==> src/rtl/fft_load_addr_gen_if.sv <==
// Address-pair stream between the FFT load address generator and the RAM ports.
// The master drives valid and the pair. The slave drives ready.
interface fft_load_addr_gen_if #(
   parameter int ADDR_WIDTH = 12
);
   logic                  addr_valid;
   logic                  addr_ready;
   logic [ADDR_WIDTH-1:0] src_addr;
   logic [ADDR_WIDTH-1:0] dst_addr;

   modport master (
      output addr_valid,
      output src_addr,
      output dst_addr,
      input  addr_ready
   );

   modport slave (
      input  addr_valid,
      input  src_addr,
      input  dst_addr,
      output addr_ready
   );
endinterface

==> src/rtl/fft_load_addr_gen.sv <==
// FFT input-load address generator: per frame emits 2^N (src, dst) pairs,
// dst bit-reversed over N bits or natural, plus a fixed offset, with valid/ready.
module fft_load_addr_gen #(
   parameter int ADDR_WIDTH = 12,
   parameter int STAGE_W    = 4,
   parameter int DST_OFFSET = 1
) (
   input  logic               clk,
   input  logic               rst_n,
   input  logic               start,
   input  logic               abort,
   input  logic [STAGE_W-1:0] stage_number,
   input  logic               bitrev_en,
   output logic               busy,
   output logic               done,
   fft_load_addr_gen_if.master bus
);

   typedef enum logic [1:0] {
      S_IDLE,
      S_RUN,
      S_DONE
   } state_t;

   localparam logic [STAGE_W-1:0]    AW_N   = STAGE_W'(ADDR_WIDTH);
   localparam logic [ADDR_WIDTH-1:0] OFFSET = ADDR_WIDTH'(DST_OFFSET);

   state_t                r_state;
   logic [ADDR_WIDTH-1:0] r_cnt;
   logic [ADDR_WIDTH-1:0] r_dst;
   logic                  r_valid;
   logic                  r_busy;
   logic                  r_done;
   logic [STAGE_W-1:0]    r_n;
   logic                  r_bitrev;

   state_t                w_state_nxt;
   logic [ADDR_WIDTH-1:0] w_cnt_nxt;
   logic [ADDR_WIDTH-1:0] w_dst_nxt;
   logic                  w_valid_nxt;
   logic                  w_busy_nxt;
   logic                  w_done_nxt;
   logic [STAGE_W-1:0]    w_n_nxt;
   logic                  w_bitrev_nxt;
   logic [STAGE_W-1:0]    w_n_start;
   logic [ADDR_WIDTH-1:0] w_cnt_inc;
   logic [ADDR_WIDTH-1:0] w_last;
   logic                  w_xfer;

   // N = 0 is promoted to a 2-point frame; anything beyond the address space is capped.
   function automatic logic [STAGE_W-1:0] clamp_n(input logic [STAGE_W-1:0] sn);
      logic [STAGE_W-1:0] n;
      if (sn == '0)
         n = STAGE_W'(1);
      else if (sn > AW_N)
         n = AW_N;
      else
         n = sn;
      return n;
   endfunction

   // Full-width reversal followed by a right shift equals reversal over the low
   // N bits, because the index never has bits set at or above N.
   function automatic logic [ADDR_WIDTH-1:0] map_dst(
      input logic [ADDR_WIDTH-1:0] idx,
      input logic [STAGE_W-1:0]    n,
      input logic                  brev
   );
      logic [ADDR_WIDTH-1:0] rev;
      for (int k = 0; k < ADDR_WIDTH; k++)
         rev[k] = idx[ADDR_WIDTH-1-k];
      rev = rev >> (AW_N - n);
      return (brev ? rev : idx) + OFFSET;
   endfunction

   assign w_n_start = clamp_n(stage_number);
   assign w_cnt_inc = r_cnt + ADDR_WIDTH'(1);
   assign w_last    = {ADDR_WIDTH{1'b1}} >> (AW_N - r_n);
   assign w_xfer    = r_valid & bus.addr_ready;

   always_comb begin
      // NOTE: every signal gets a default before the case so no path leaves it
      // unassigned; a missing default here would infer a latch.
      w_state_nxt  = r_state;
      w_cnt_nxt    = r_cnt;
      w_dst_nxt    = r_dst;
      w_valid_nxt  = r_valid;
      w_done_nxt   = 1'b0;
      w_n_nxt      = r_n;
      w_bitrev_nxt = r_bitrev;

      case (r_state)
         S_IDLE: begin
            if (start && !abort) begin
               w_n_nxt      = w_n_start;
               w_bitrev_nxt = bitrev_en;
               w_cnt_nxt    = '0;
               w_dst_nxt    = map_dst('0, w_n_start, bitrev_en);
               w_valid_nxt  = 1'b1;
               w_state_nxt  = S_RUN;
            end
         end

         S_RUN: begin
            // Abort wins over a transfer that would otherwise happen this edge.
            if (abort) begin
               w_valid_nxt = 1'b0;
               w_state_nxt = S_IDLE;
            end else if (w_xfer) begin
               if (r_cnt == w_last) begin
                  w_valid_nxt = 1'b0;
                  w_done_nxt  = 1'b1;
                  w_state_nxt = S_DONE;
               end else begin
                  w_cnt_nxt = w_cnt_inc;
                  w_dst_nxt = map_dst(w_cnt_inc, r_n, r_bitrev);
               end
            end
         end

         S_DONE: begin
            w_state_nxt = S_IDLE;
         end

         default: begin
            w_valid_nxt = 1'b0;
            w_state_nxt = S_IDLE;
         end
      endcase

      w_busy_nxt = (w_state_nxt != S_IDLE);
   end

   // NOTE: state registers use non-blocking assignments so every flop samples
   // pre-edge values regardless of statement order.
   always_ff @(posedge clk or negedge rst_n) begin
      if (!rst_n) begin
         r_state  <= S_IDLE;
         r_cnt    <= '0;
         r_dst    <= '0;
         r_valid  <= 1'b0;
         r_busy   <= 1'b0;
         r_done   <= 1'b0;
         r_n      <= '0;
         r_bitrev <= 1'b0;
      end else begin
         r_state  <= w_state_nxt;
         r_cnt    <= w_cnt_nxt;
         r_dst    <= w_dst_nxt;
         r_valid  <= w_valid_nxt;
         r_busy   <= w_busy_nxt;
         r_done   <= w_done_nxt;
         r_n      <= w_n_nxt;
         r_bitrev <= w_bitrev_nxt;
      end
   end

   assign bus.addr_valid = r_valid;
   assign bus.src_addr   = r_cnt;
   assign bus.dst_addr   = r_dst;
   assign busy           = r_busy;
   assign done           = r_done;

endmodule
==> src/flat_wrapper.sv <==
// flat-port wrapper written by rule: the top's interface ports become plain ports
module fft_load_addr_gen_flat 
#(
   parameter int ADDR_WIDTH = 12,
   parameter int STAGE_W    = 4,
   parameter int DST_OFFSET = 1
)
  (clk, rst_n, start, abort, stage_number, bitrev_en, busy, done, bus_addr_valid, bus_src_addr, bus_dst_addr, bus_addr_ready);
  fft_load_addr_gen_if #(.ADDR_WIDTH(ADDR_WIDTH)) bus_i ();
  input  logic clk;
  input  logic rst_n;
  input  logic start;
  input  logic abort;
  input  logic [STAGE_W-1:0] stage_number;
  input  logic bitrev_en;
  output logic busy;
  output logic done;
  output wire logic [$bits(bus_i.addr_valid)-1:0] bus_addr_valid;
  output wire logic [$bits(bus_i.src_addr)-1:0] bus_src_addr;
  output wire logic [$bits(bus_i.dst_addr)-1:0] bus_dst_addr;
  input wire logic [$bits(bus_i.addr_ready)-1:0] bus_addr_ready;
  assign bus_addr_valid = bus_i.addr_valid;
  assign bus_src_addr = bus_i.src_addr;
  assign bus_dst_addr = bus_i.dst_addr;
  assign bus_i.addr_ready = bus_addr_ready;
  fft_load_addr_gen #(.ADDR_WIDTH(ADDR_WIDTH), .STAGE_W(STAGE_W), .DST_OFFSET(DST_OFFSET)) u_core (.clk(clk), .rst_n(rst_n), .start(start), .abort(abort), .stage_number(stage_number), .bitrev_en(bitrev_en), .busy(busy), .done(done), .bus(bus_i));
endmodule
==> config.mk <==
export PLATFORM = ihp-sg13g2
export DESIGN_NAME = fft_load_addr_gen_flat
export DESIGN_NICKNAME = d
export VERILOG_FILES = /design/src/rtl/fft_load_addr_gen_if.sv /design/src/rtl/fft_load_addr_gen.sv /design/src/flat_wrapper.sv
export SDC_FILE = /design/constraint.sdc
export NUM_CORES = 1
export LEC_CHECK = 0
export ABC_AREA = 0
export BUFFER_PORTS_ARGS = -buffer_cell sg13g2_buf_2
export CORE_UTILIZATION = 58
export DETAILED_ROUTE_END_ITERATION = 8
export PLACE_DENSITY_LB_ADDON = 0.12
export REMOVE_ABC_BUFFERS = 1
export SYNTH_ARGS = -nofsm -noshare
export SYNTH_HDL_FRONTEND = slang
export SYNTH_SLANG_ARGS = --single-unit
export TNS_END_PERCENT = 20
==> constraint.sdc <==
create_clock -name clk -period 2.3 [get_ports clk]
set_input_delay 0.46 -clock clk [delete_from_list [all_inputs] [get_ports clk]]
set_output_delay 0.46 -clock clk [all_outputs]
set_load 0.05 [all_outputs]
---- Yosys cells after proc, flatten, opt, wreduce, memory -nomap -nowiden ----
Index checks and enable logic that the tools add are counted.
word-level totals
  word-level logic and storage cells ...... 65
  bits of input ports ..................... 10
  register bits after elaboration ......... 34
  output and inout bits ................... 27
cells by class
  $lt $le $gt $ge ......................... 1
  equality and inequality tests ........... 9
  $add $sub $neg .......................... 5
  shift-type cells ........................ 3
  reductions and logical operators ........ 9
  mux-type cells .......................... 28
  bitwise gates (word level) .............. 2
operators by type and width
  kind                   count
  $mux 12                10
  $pmux 12 s2            2
  $add 12x1->12 const B  3
  $eq 12x12->1           1
  $shr 1x4->12 const A   1
  $shr 12x4->12          1
  $shr 12x4->12 const A  1
  $mux 1                 8
  $mux 2                 4
  $mux 4                 2
  $sub 4x4->4 const A    2
  $ne 3x2->1 const B     2
  $reduce_and 5->1       1
  $gt 4x4->1 const B     1
  $logic_not 4->1        1
  $ne 2x1->1 const B     2
  $ne 2x2->1 const B     2
  $pmux 2 s2             1
  $reduce_and 4->1       1
  $reduce_bool 2->1      2
  $pmux 1 s3             1
  $eq 2x1->1 const B     1
  $eq 2x2->1 const B     1
  $logic_not 2->1        1
  other kinds (5)        5

---- Longest topological paths before layout ----
Gate-level depths: netlist of run 1.
  word-level depth ........................ 9
  gate-level depth with buffers ........... 14
  mapped depth without buffers ............ 9

---- Least setup slack after synthesis of run 1 ----
Ideal clock, no wire load.
  kind .................................... reg2reg
  from .................................... register u_core.r_cnt[2], in the netlist u_core.bus.src_addr[2]
  to ...................................... register u_core.r_dst[5], in the netlist u_core.bus.dst_addr[5]
  required time ........................... 2.181 ns
  path buffers ............................ 4
  data arrival time ....................... 1.929 ns
  slack ................................... 0.251 ns
  library setup time ...................... 0.119 ns
  stages on the path, launching flop included .. 14
  cells stage by stage .................... dfrbpq_1 -> buf_16 -> nand4_1 -> buf_4 -> buf_16 -> nor3_2 -> o21ai_1 -> o21ai_1 -> nand4_1 -> a221oi_1 -> buf_2 -> nand4_1 -> or4_1 -> nand3_1
between the ends
  word-level cells in the longest chain between the ends .. 8
  elaborated cells between the ends (all ways) .. 11
  classes of those cells .................. add/sub (2); eq/ne (2); shift (1); mux (5); reduce/logical (1)
RTL lines
  item                    line                      text
  start, declared         fft_load_addr_gen.sv:29   logic [ADDR_WIDTH-1:0] r_cnt;
  start signal, assigned  fft_load_addr_gen.sv:148  r_cnt <= w_cnt_nxt;
  $add 12x1->12           fft_load_addr_gen.sv:77   assign w_cnt_inc = r_cnt + ADDR_WIDTH'(1);
  $shr 12x4->12           fft_load_addr_gen.sv:72   rev = rev >> (AW_N - n);
  $mux 12                 fft_load_addr_gen.sv:73   return (brev ? rev : idx) + OFFSET;
  $add 12x1->12           fft_load_addr_gen.sv:73
  $mux 12                 fft_load_addr_gen.sv:110  if (r_cnt == w_last) begin
  $mux 12                 fft_load_addr_gen.sv:109  end else if (w_xfer) begin
  $mux 12                 fft_load_addr_gen.sv:106  if (abort) begin
  $pmux 12 s2             fft_load_addr_gen.sv:92   case (r_state)
  end signal, assigned    fft_load_addr_gen.sv:149  r_dst <= w_dst_nxt;
  end, declared           fft_load_addr_gen.sv:30   logic [ADDR_WIDTH-1:0] r_dst;
Several ways; a longest one is shown, not always the timed one. The select of a mux whose other input is x is not followed.
A chain may end at the register's enable or synchronous reset.

---- Final worst setup path of run 1 ----
  from .................................... register u_core.r_n[0]
  to ...................................... register u_core.r_dst[7], in the netlist u_core.bus.dst_addr[7]
between the ends
  word-level cells in the longest chain between the ends .. 8
  elaborated cells between the ends (all ways) .. 12
  classes of those cells .................. add/sub (2); eq/ne (2); shift (2); mux (5); reduce/logical (1)
RTL lines
  item                    line                                              text
  start, declared         fft_load_addr_gen.sv:34                           logic [STAGE_W-1:0] r_n;
  start signal, assigned  fft_load_addr_gen.sv:153                          r_n <= w_n_nxt;
  $sub 4x4->4 *           fft_load_addr_gen.sv:72, fft_load_addr_gen.sv:78
  $shr 12x4->12           fft_load_addr_gen.sv:72
  $mux 12                 fft_load_addr_gen.sv:73
  $add 12x1->12           fft_load_addr_gen.sv:73
  $mux 12                 fft_load_addr_gen.sv:110
  $mux 12                 fft_load_addr_gen.sv:109
  $mux 12                 fft_load_addr_gen.sv:106
  $pmux 12 s2             fft_load_addr_gen.sv:92
Mark *: on every way between the ends. The rest lies on a longest branch, timed or not. The select of a mux whose other input is x is not followed.

==> results_dict.tcl, run 1 <==
set metrics [dict create \
    status "complete, no violations" \
    worstPathCellList "buf_1 -> or2_1 -> nor4_1 -> o21ai_1 -> nand4_1 -> a221oi_1 -> a221oi_1 -> nand3_1 -> buf_1 -> or4_1 -> nand3_1" \
    grt_setup_unrepaired "yes" \
    finalSetupViolations 0 \
    dpl_cell_area_sq_um 6950 \
    numPortBuffers 36 \
    max_cap_violations 0 \
    drt_iter0_drc 438 \
    crit_path_start_kind "flip-flop" \
    cts_sinks 33 \
    viasPerCell 7.07 \
    coreArea_sq_um 11400 \
    crit_end "u_core.bus.dst_addr[7]" \
    grt_max_degree 9 \
    worstMarginPinSlew_ns 0.367 \
    synth_warnings 1 \
    yosysMostFrequentCell "o21ai_1" \
    crit_start "u_core.r_n[0]" \
    synth_ff_type "dfrbpq_1" \
    cts_max_level 3 \
    fillers 653 \
    numCtsBuffers 9 \
    yosysTopAreaCell "dfrbpq_1" \
    cts_tree "done" \
    r2r_slack_ns 0.11 \
    syn_to_final_growth_pct 5.89 \
    drtAntennaViolNets 0 \
    reg2reg_depth 11 \
    setup-tns-final_ns 0 \
    grt_first_pass_wirelength_mm 27.4 \
    p_per_area_nw_per_um2 292 \
    fin_crit_sh_pct 95.3 \
    die_w_um 143 \
    synth_seq_area_share_pct 23.9 \
    diodes 0 \
    final_core_util_pct 63.1 \
    drc 0 \
    syn-cell-area_sq_um 6780 \
    fmax_mhz 456 \
    hpwlAfterDp_mm 13.8 \
    grt_usage_pct 11.9 \
    r2r_end "u_core.bus.dst_addr[7]" \
    design_area_sq_um 7180 \
    dr.pass1.iters 5 \
    avgRoutedWirePerCell_um 27.8 \
    ys_seq_elements 33 \
    cp_data_required_time_ns 2.41 \
    cts-root-buf "buf_4" \
    crit_path_end_kind "flip-flop" \
    worst_slack_ns 0.109 \
    synth_common_cells "o21ai_1, nor2_1, nand2_1" \
    wl_mm 17.4 \
    slew-limit-headroom_pct 85.3 \
    grt_antenna_before_repair 0 \
    synth.avg_cell_area_sq_um 12.2 \
    die_area_sq_um 20500 \
    die_y_um 143 \
    taps 0 \
    worstSetupPathType "flip-flop to flip-flop" \
    cp_max_fo 8 \
    leakage_nw 289 \
    clock_path_buffers 2 \
    drv_slew 0 \
    fin_hold_ws_ns 0.288 \
    critical-path-max-stage-delay_ns 0.37 \
    overflow 0 \
    drive_gt1_share_pct 10.5 \
    ios 37 \
    place.gp.congestion 0.632 \
    stdcell_count 627 \
    postSynthCellCount 554 \
    hp-class "flip-flop to flip-flop" \
    regToRegStartpoint "u_core.r_n[0]" \
    drv_fanout 0 \
    synth_top_area_share_pct 23.9 \
    rows 28 \
    min_period_ns 2.19 \
    fin_total_pwr_mw 2.10 \
    synth_area_leaders "dfrbpq_1, o21ai_1, nor2_1, nand2_1, a221oi_1" \
    synth_cell_types 35 \
    initial_utilization_pct 59.6 \
    nets 632 \
    vias 4433 \
    cp_data_arrival_time_ns 2.30 \
    hold_viol 0 \
    placedCellCount 607 \
    critical_path.slowest_cell "a221oi_1" \
    grt_pass1_vias 4256 \
    skew_ns 0.0116 \
    dp_slack_ns 0.110 \
    insertion_delay_ns 0.24 \
    path_clk_slew_ns 0.04 \
    ir_worst_vdd_mv 4.79 \
]
## layer usage
| metal | wire (um) | track usage (%) | part of all wire [%] | vias up |
|---|---|---|---|---|
| Metal4 | 1660 | 0.889 | 9.5 | 27 |
| Metal2 | 7770 | 28.4 | 45 | 2008 |
| Metal5 | 411 | 0.927 | 2.4 | - |
| Metal1 | - | - | - | 2120 |
| Metal3 | 7570 | 18.4 | 43 | 278 |
## critical path: cells and delay by family, from the launching register on
family	cells	cell delay, ns
AOI/OAI and AO/OA	3	0.58
and+or+nand+nor	6	0.99
buffers and inverters	2	0.29
DFF	1	0.21
## worst min-delay path by stage
stage                                      start                endpoint  slack, ns  cells past startpoint
after global routing      u_core.bus.dst_addr[2]  u_core.bus.dst_addr[2]       0.30                      2
after CTS                 u_core.bus.dst_addr[3]  u_core.bus.dst_addr[3]       0.29                      2
final                     u_core.bus.dst_addr[2]  u_core.bus.dst_addr[2]       0.29                      2
after floorplan                u_core.r_state[0]             u_core.busy       0.36                      2
after detailed placement  u_core.bus.dst_addr[2]  u_core.bus.dst_addr[2]       0.28                      2
after global placement    u_core.bus.dst_addr[3]  u_core.bus.dst_addr[3]       0.27                      2
## flip-flops by register name (all words and copies together), names as in the netlist
signal	cells
u_core.bus.dst_addr	12
u_core.bus.src_addr	12
u_core.done	1
u_core.r_state	1
u_core.r_bitrev	1
u_core.bus.addr_valid	1
u_core.r_n	4
u_core.busy	1
## kinds of logic (layout without fill, tap and decap cells)
kind of cell / after synthesis / after routing / synth area share, %
DFF: 33 / 33 / 23.9
and+or+nand+nor: 236 / 236 / 31.4
xor gates and xnor gates: 21 / 21 / 4.50
muxes: 6 / 6 / 1.61
buffers and inverters: 89 / 162 / 13.2
AOI/OAI and AO/OA: 169 / 169 / 25.5
## layout make-up
class                      instances  area [sq um]  area share [%]
timing repair buffer             118           945            13.2
sequential                        33          1620            22.5
inverter                          28           154            2.15
multi-input combinational        432          4290            59.8
clock inverter                     7          38.1           0.531
clock buffer                       9           131            1.82
## where the power goes
part           internal, mW  switching [mW]
Sequential            0.859          0.0385
Clock                 0.153           0.171
Combinational         0.287           0.586
Total                  1.30           0.796
## placed cells by master, fill, tap and decap left out, types with 2 or more instances in the layout
| cell | synthesis | final |
|---|---|---|
| buf_4 | 11 | 10 |
| nor3_1 | 14 | 13 |
| nand4_1 | 16 | 16 |
| mux2_1 | 6 | 6 |
| nor2_2 | 2 | 2 |
| or4_1 | 8 | 8 |
| nand3_1 | 25 | 25 |
| buf_1 | 31 | 72 |
| and3_1 | 3 | 3 |
| nand2_1 | 46 | 46 |
| nor2_1 | 50 | 50 |
| nor2b_1 | 20 | 19 |
| nor3_2 | 2 | 3 |
| nand2b_1 | 11 | 11 |
| a22oi_1 | 19 | 19 |
| and4_1 | 4 | 3 |
| a21o_1 | 13 | 13 |
| xor2_1 | 2 | 2 |
| and2_1 | 16 | 16 |
| inv_1 | 27 | 34 |
| a21oi_1 | 33 | 33 |
| dfrbpq_1 | 33 | 33 |
| a221oi_1 | 21 | 21 |
| o21ai_1 | 83 | 83 |
| buf_2 | 11 | 45 |
| xnor2_1 | 19 | 19 |
| or3_1 | 2 | 2 |
| nor4_1 | 10 | 9 |
| or2_1 | 4 | 4 |
## timing repair
| action | in CTS | in global routing |
|---|---|---|
| setup buffers | 0 | 4 |
| endpoints found under the hold margin | 0 | 0 |
| endpoints found under the setup margin | 0 | 17 |
| hold buffers | 0 | 0 |
| resized for setup | 0 | 4 |
Note: power is estimated with default switching activity, not from simulation.
==> run 2: changes to the inputs <==
Settings changed: CELL_PAD_IN_SITES_DETAIL_PLACEMENT from default to 1, CELL_PAD_IN_SITES_GLOBAL_PLACEMENT from default to 2, CORE_MARGIN from default to 22, CORE_UTILIZATION 58 to 38.
==> run 2 against run 1 <==
Compared with the run above:
- combinational power is 7.7% higher
- highest routed layer unchanged
- total power rose by 4.1%
- non-clock buffer count grew 25
- hold slack better by 0.0019 ns
- global-route usage down 2.8 points
==> results_dict.tcl, run 2 (synthesized netlist as in run 1, its figures left out) <==
set metrics [dict create \
    critical_path.slowest_cell "o21ai_1" \
    ir_worst_vdd_mv 2.43 \
    hold_depth 2 \
    hpwlAfterDp_mm 16.8 \
    final_core_util_pct 42.1 \
    crit_path_start_kind "flip-flop" \
    cts_tree "done" \
    status "complete, no violations" \
    fmax_mhz 448 \
    die_y_um 178 \
    drc 0 \
    drv_slew 0 \
    die_w_um 178 \
    syn_to_final_growth_pct 9.66 \
    numPortBuffers 36 \
    critical-path-max-stage-delay_ns 0.31 \
    finalSetupViolations 0 \
    drt_iter0_drc 273 \
    worstMarginPinSlew_ns 0.350 \
    worstPathCellList "o21ai_1 -> xnor2_1 -> nand2b_2 -> a21o_1 -> nor4_1 -> or4_1 -> nand3_1 -> buf_1 -> or4_1 -> nand3_1" \
    dr.pass1.iters 5 \
    nets 657 \
    hold_viol 0 \
    hp-class "flip-flop to flip-flop" \
    insertion_delay_ns 0.24 \
    avgRoutedWirePerCell_um 32.8 \
    ios 37 \
    worstSetupPathType "flip-flop to flip-flop" \
    max_cap_violations 0 \
    grt_max_degree 9 \
    fin_crit_sh_pct 97.0 \
    grt_first_pass_wirelength_mm 31.9 \
    p_per_area_nw_per_um2 294 \
    vias 4527 \
    min_period_ns 2.23 \
    viasPerCell 6.94 \
    place.gp.congestion 0.526 \
    skew_ns 0.0161 \
    drive_gt1_share_pct 12.1 \
    r2r_slack_ns 0.07 \
    slew-limit-headroom_pct 86.0 \
    grt_usage_pct 9.08 \
    cts_max_level 3 \
    fin_total_pwr_mw 2.18 \
    diodes 0 \
    cp_max_fo 7 \
    wl_mm 21.4 \
    rows 35 \
    drtAntennaViolNets 0 \
    drv_fanout 0 \
    cp_data_arrival_time_ns 2.34 \
    overflow 0 \
    hold_start "u_core.bus.dst_addr[3]" \
    cts-root-buf "buf_4" \
    die_area_sq_um 31500 \
    reg2reg_depth 10 \
    path_clk_slew_ns 0.05 \
    taps 0 \
    numCtsBuffers 9 \
    grt_pass1_vias 4551 \
    crit_path_end_kind "flip-flop" \
    final_common_cell "buf_1" \
    r2r_end "u_core.bus.dst_addr[7]" \
    coreArea_sq_um 17700 \
    cts_sinks 33 \
    regToRegStartpoint "u_core.r_n[1]" \
    min_to "u_core.bus.dst_addr[3]" \
    grt_antenna_before_repair 0 \
    initial_utilization_pct 38.4 \
    cp_data_required_time_ns 2.41 \
    final_cell_mix "buf_1, o21ai_1, nor2_1, buf_2, nand2_1" \
    leakage_nw 596 \
    hold_buffers 0 \
    clock_path_buffers 2 \
]
==> run 2: metal layers <==
metal	GRT usage (%)	up-vias	routed length (um)
Metal1	-	2174	-
Metal2	22.0	2186	10200
Metal3	14.8	164	9950
Metal4	0.379	3	1140
Metal5	0	-	41
==> run 2: how the worst max path moves through the flow <==
| stage | startpoint | end |
|---|---|---|
| finish | u_core.r_n[1] | u_core.bus.dst_addr[7] |
| global placement | u_core.r_n[1] | u_core.bus.dst_addr[3] |
| CTS | u_core.bus.src_addr[0] | u_core.bus.dst_addr[11] |
| floorplan | u_core.r_n[0] | u_core.bus.dst_addr[8] |
| global route | u_core.bus.src_addr[1] | u_core.bus.dst_addr[11] |
| detailed placement | u_core.r_n[1] | u_core.bus.dst_addr[3] |
==> run 2: layout make-up <==
type	instances	area, sq um
Sequential cell	33	1620
Multi-Input combinational cell	432	4280
Timing Repair Buffer	143	1210
Inverter	28	156
Fill cell	1390	10200
Clock buffer	9	131
Clock inverter	7	38.1
==> run 2: power breakdown <==
group / total [mW] / switching (mW) / internal, mW
logic: 0.941 / 0.626 / 0.314
registers: 0.897 / 0.0381 / 0.859
clock network: 0.344 / 0.191 / 0.153
==> run 2: per-stage QoR <==
step	hold slack (ns)	setup TNS, ns	area (sq um)	instances	setup slack, ns
after floorplan	0.364	-13.04	6040	493	-0.688
after global placement	0.275	-0.492	7090	620	-0.131
after detailed placement	0.279	-0.269	7090	620	-0.0899
after CTS	0.294	-0.00673	7290	639	-0.00673
after global routing	0.304	-0.0194	7430	652	-0.0115
final	0.290	0	7430	652	0.0696
==> run 2: what timing repair did <==
| action | CTS | global route |
|---|---|---|
| gates resized for setup | 0 | 9 |
| endpoints found under the hold margin | 0 | 0 |
| setup buffers | 3 | 13 |
| pin swaps | 1 | 7 |
| endpoints found under the setup margin | 7 | 23 |
==> run 2: critical path: cells and delay by family, from the launching register on <==
kind	cells	cell delay (ns)
AND/OR/NAND/NOR	6	1.05
buffers and inverters	1	0.15
AO/OA/AOI/OAI	2	0.46
XOR/XNOR	1	0.21
flip-flops	1	0.23
==> run 3: changes to the inputs <==
Settings changed: CTS_BUF_LIST from default to sg13g2_buf_16, CTS_CLUSTER_SIZE from default to 8.
==> run 3 against run 2 <==
Compared with the run above:
- global-route usage about the same
- routed wire length decreased by 0.90%
- sequential share of layout area decreased by 0.68 points
- sequential power increased by 0.6%
- total power increased by 23%
- setup slack improved by 0.028 ns
- sequential cell count unchanged
- final cell count decreased by 0.46%
- clock power increased by 140%
- clock-buffer cell count unchanged
- largest power group unchanged
==> results_dict.tcl, run 3 (synthesized netlist as in run 1, its figures left out) <==
set metrics [dict create \
    cp_data_required_time_ns 2.34 \
    skew_ns 0.00353 \
    grt_pass1_vias 4537 \
    cts_max_level 3 \
    regToRegStartpoint "u_core.r_n[1]" \
    r2r_slack_ns 0.1 \
    crit_path_end_kind "flip-flop" \
    hpwlAfterDp_mm 16.8 \
    numPortBuffers 36 \
    drtAntennaViolNets 0 \
    max_cap_violations 0 \
    slew-limit-headroom_pct 85.9 \
    avgRoutedWirePerCell_um 32.6 \
    die_w_um 178 \
    ir_worst_vdd_mv 3.65 \
    setup-tns-final_ns 0 \
    finalSetupViolations 0 \
    min_to "u_core.bus.dst_addr[3]" \
    ios 37 \
    syn_to_final_growth_pct 13.2 \
    crit_path_start_kind "flip-flop" \
    insertion_delay_ns 0.16 \
    fin_hold_ws_ns 0.283 \
    grt_max_degree 9 \
    cts-root-buf "buf_16" \
    worstSetupPathType "flip-flop to flip-flop" \
    grt_antenna_before_repair 0 \
    fin_crit_sh_pct 95.8 \
    critical-path-max-stage-delay_ns 0.31 \
    final_cell_mix "o21ai_1, buf_1, buf_2, nor2_1, nand2_1" \
    fmax_mhz 454 \
    critical_path.slowest_cell "o21ai_1" \
    top_usage_layer "Metal2" \
    grt_first_pass_wirelength_mm 31.8 \
    cts_sinks 33 \
    cp_data_arrival_time_ns 2.25 \
    viasPerCell 6.95 \
    leakage_nw 588 \
    p_per_area_nw_per_um2 348 \
    hp-class "flip-flop to flip-flop" \
    r2r_end "u_core.bus.dst_addr[7]" \
    drv_slew 0 \
    stdcell_count 649 \
    rows 35 \
    cp_max_fo 7 \
    path_delay_family "simple AND/OR/NAND/NOR gates" \
    path_clk_slew_ns 0.02 \
    vias 4509 \
    drt_iter0_drc 283 \
    grt_util_metal3_pct 14.8 \
    placedCellCount 620 \
    worstMarginPinSlew_ns 0.353 \
    drc 0 \
    numCtsBuffers 9 \
    use_metal4_pct 0.0728 \
    initial_utilization_pct 38.4 \
    grt_usage_pct 9.04 \
    place.gp.congestion 0.526 \
    die_y_um 178 \
    overflow 0 \
    coreArea_sq_um 17700 \
    min_period_ns 2.20 \
    taps 0 \
    die_area_sq_um 31500 \
    hold_depth 2 \
    cts_tree "done" \
    status "complete, no violations" \
    diodes 0 \
    hold_start "u_core.bus.dst_addr[3]" \
    hold_viol 0 \
    final_core_util_pct 43.5 \
    clock_path_buffers 2 \
    dr.pass1.iters 4 \
    drv_fanout 0 \
    reg2reg_depth 10 \
    worstPathCellList "o21ai_1 -> xnor2_1 -> nand2b_2 -> a21o_1 -> nor4_1 -> or4_1 -> nand3_1 -> buf_1 -> or4_1 -> nand3_1" \
    cp.buffers_inverters 1 \
    wl_mm 21.2 \
    drive_gt1_share_pct 12.2 \
    use_metal2_pct 22.1 \
    nets 654 \
]
-- run 3: final cells by class --
cell class	instances	area (sq um)
Timing Repair Buffer	140	1170
Clock buffer	9	408
Clock inverter	7	38.1
Fill cell	1371	9980
Sequential cell	33	1620
Multi-Input combinational cell	432	4290
Inverter	28	154
-- run 3: worst min-delay path, cell delays in order (launching register included) --
cell and delay [ns]:
dfrbpq_1 0.17, nand2_1 0.04, o21ai_1 0.04
-- run 3: worst max-delay path by stage --
stage | end | start | depth (start not counted) | slack, ns
floorplan | u_core.bus.dst_addr[8] | u_core.r_n[0] | 9 | -0.69
detailed placement | u_core.bus.dst_addr[3] | u_core.r_n[1] | 13 | -0.09
CTS | u_core.bus.dst_addr[11] | u_core.bus.src_addr[0] | 11 | 0.001
finish | u_core.bus.dst_addr[7] | u_core.r_n[1] | 10 | 0.1
global placement | u_core.bus.dst_addr[3] | u_core.r_n[1] | 13 | -0.13
global route | u_core.bus.dst_addr[9] | u_core.bus.src_addr[1] | 13 | -0.006
-- run 3: routing by layer --
| layer | wire length, um | up-vias |
|---|---|---|
| Metal1 | - | 2166 |
| Metal2 | 10100 | 2162 |
| Metal3 | 9810 | 177 |
| Metal4 | 1180 | 4 |
| Metal5 | 36 | - |
-- run 3: power by group --
part | internal [mW] | total, mW | switching, mW
logic | 0.315 | 0.936 | 0.622
clock network | 0.577 | 0.835 | 0.257
registers | 0.864 | 0.902 | 0.0379
total | 1.76 | 2.67 | 0.917
-- run 3: repair_timing --
action | CTS | global route
hold endpoints to repair | 0 | 0
hold buffers | 0 | 0
setup buffers | 3 | 10
endpoints found under the setup margin | 6 | 23
pin swaps | 1 | 7
gates resized for setup | 0 | 9
-- run 3: per-stage QoR --
step	power (mW)	instance area, sq um	worst slack, ns
after floorplan	1.45	6040	-0.688
after global placement	1.80	7090	-0.131
after detailed placement	1.80	7090	-0.0899
after CTS	2.66	7560	0.00149
after global routing	2.79	7670	-0.00612
final	2.67	7670	0.0974
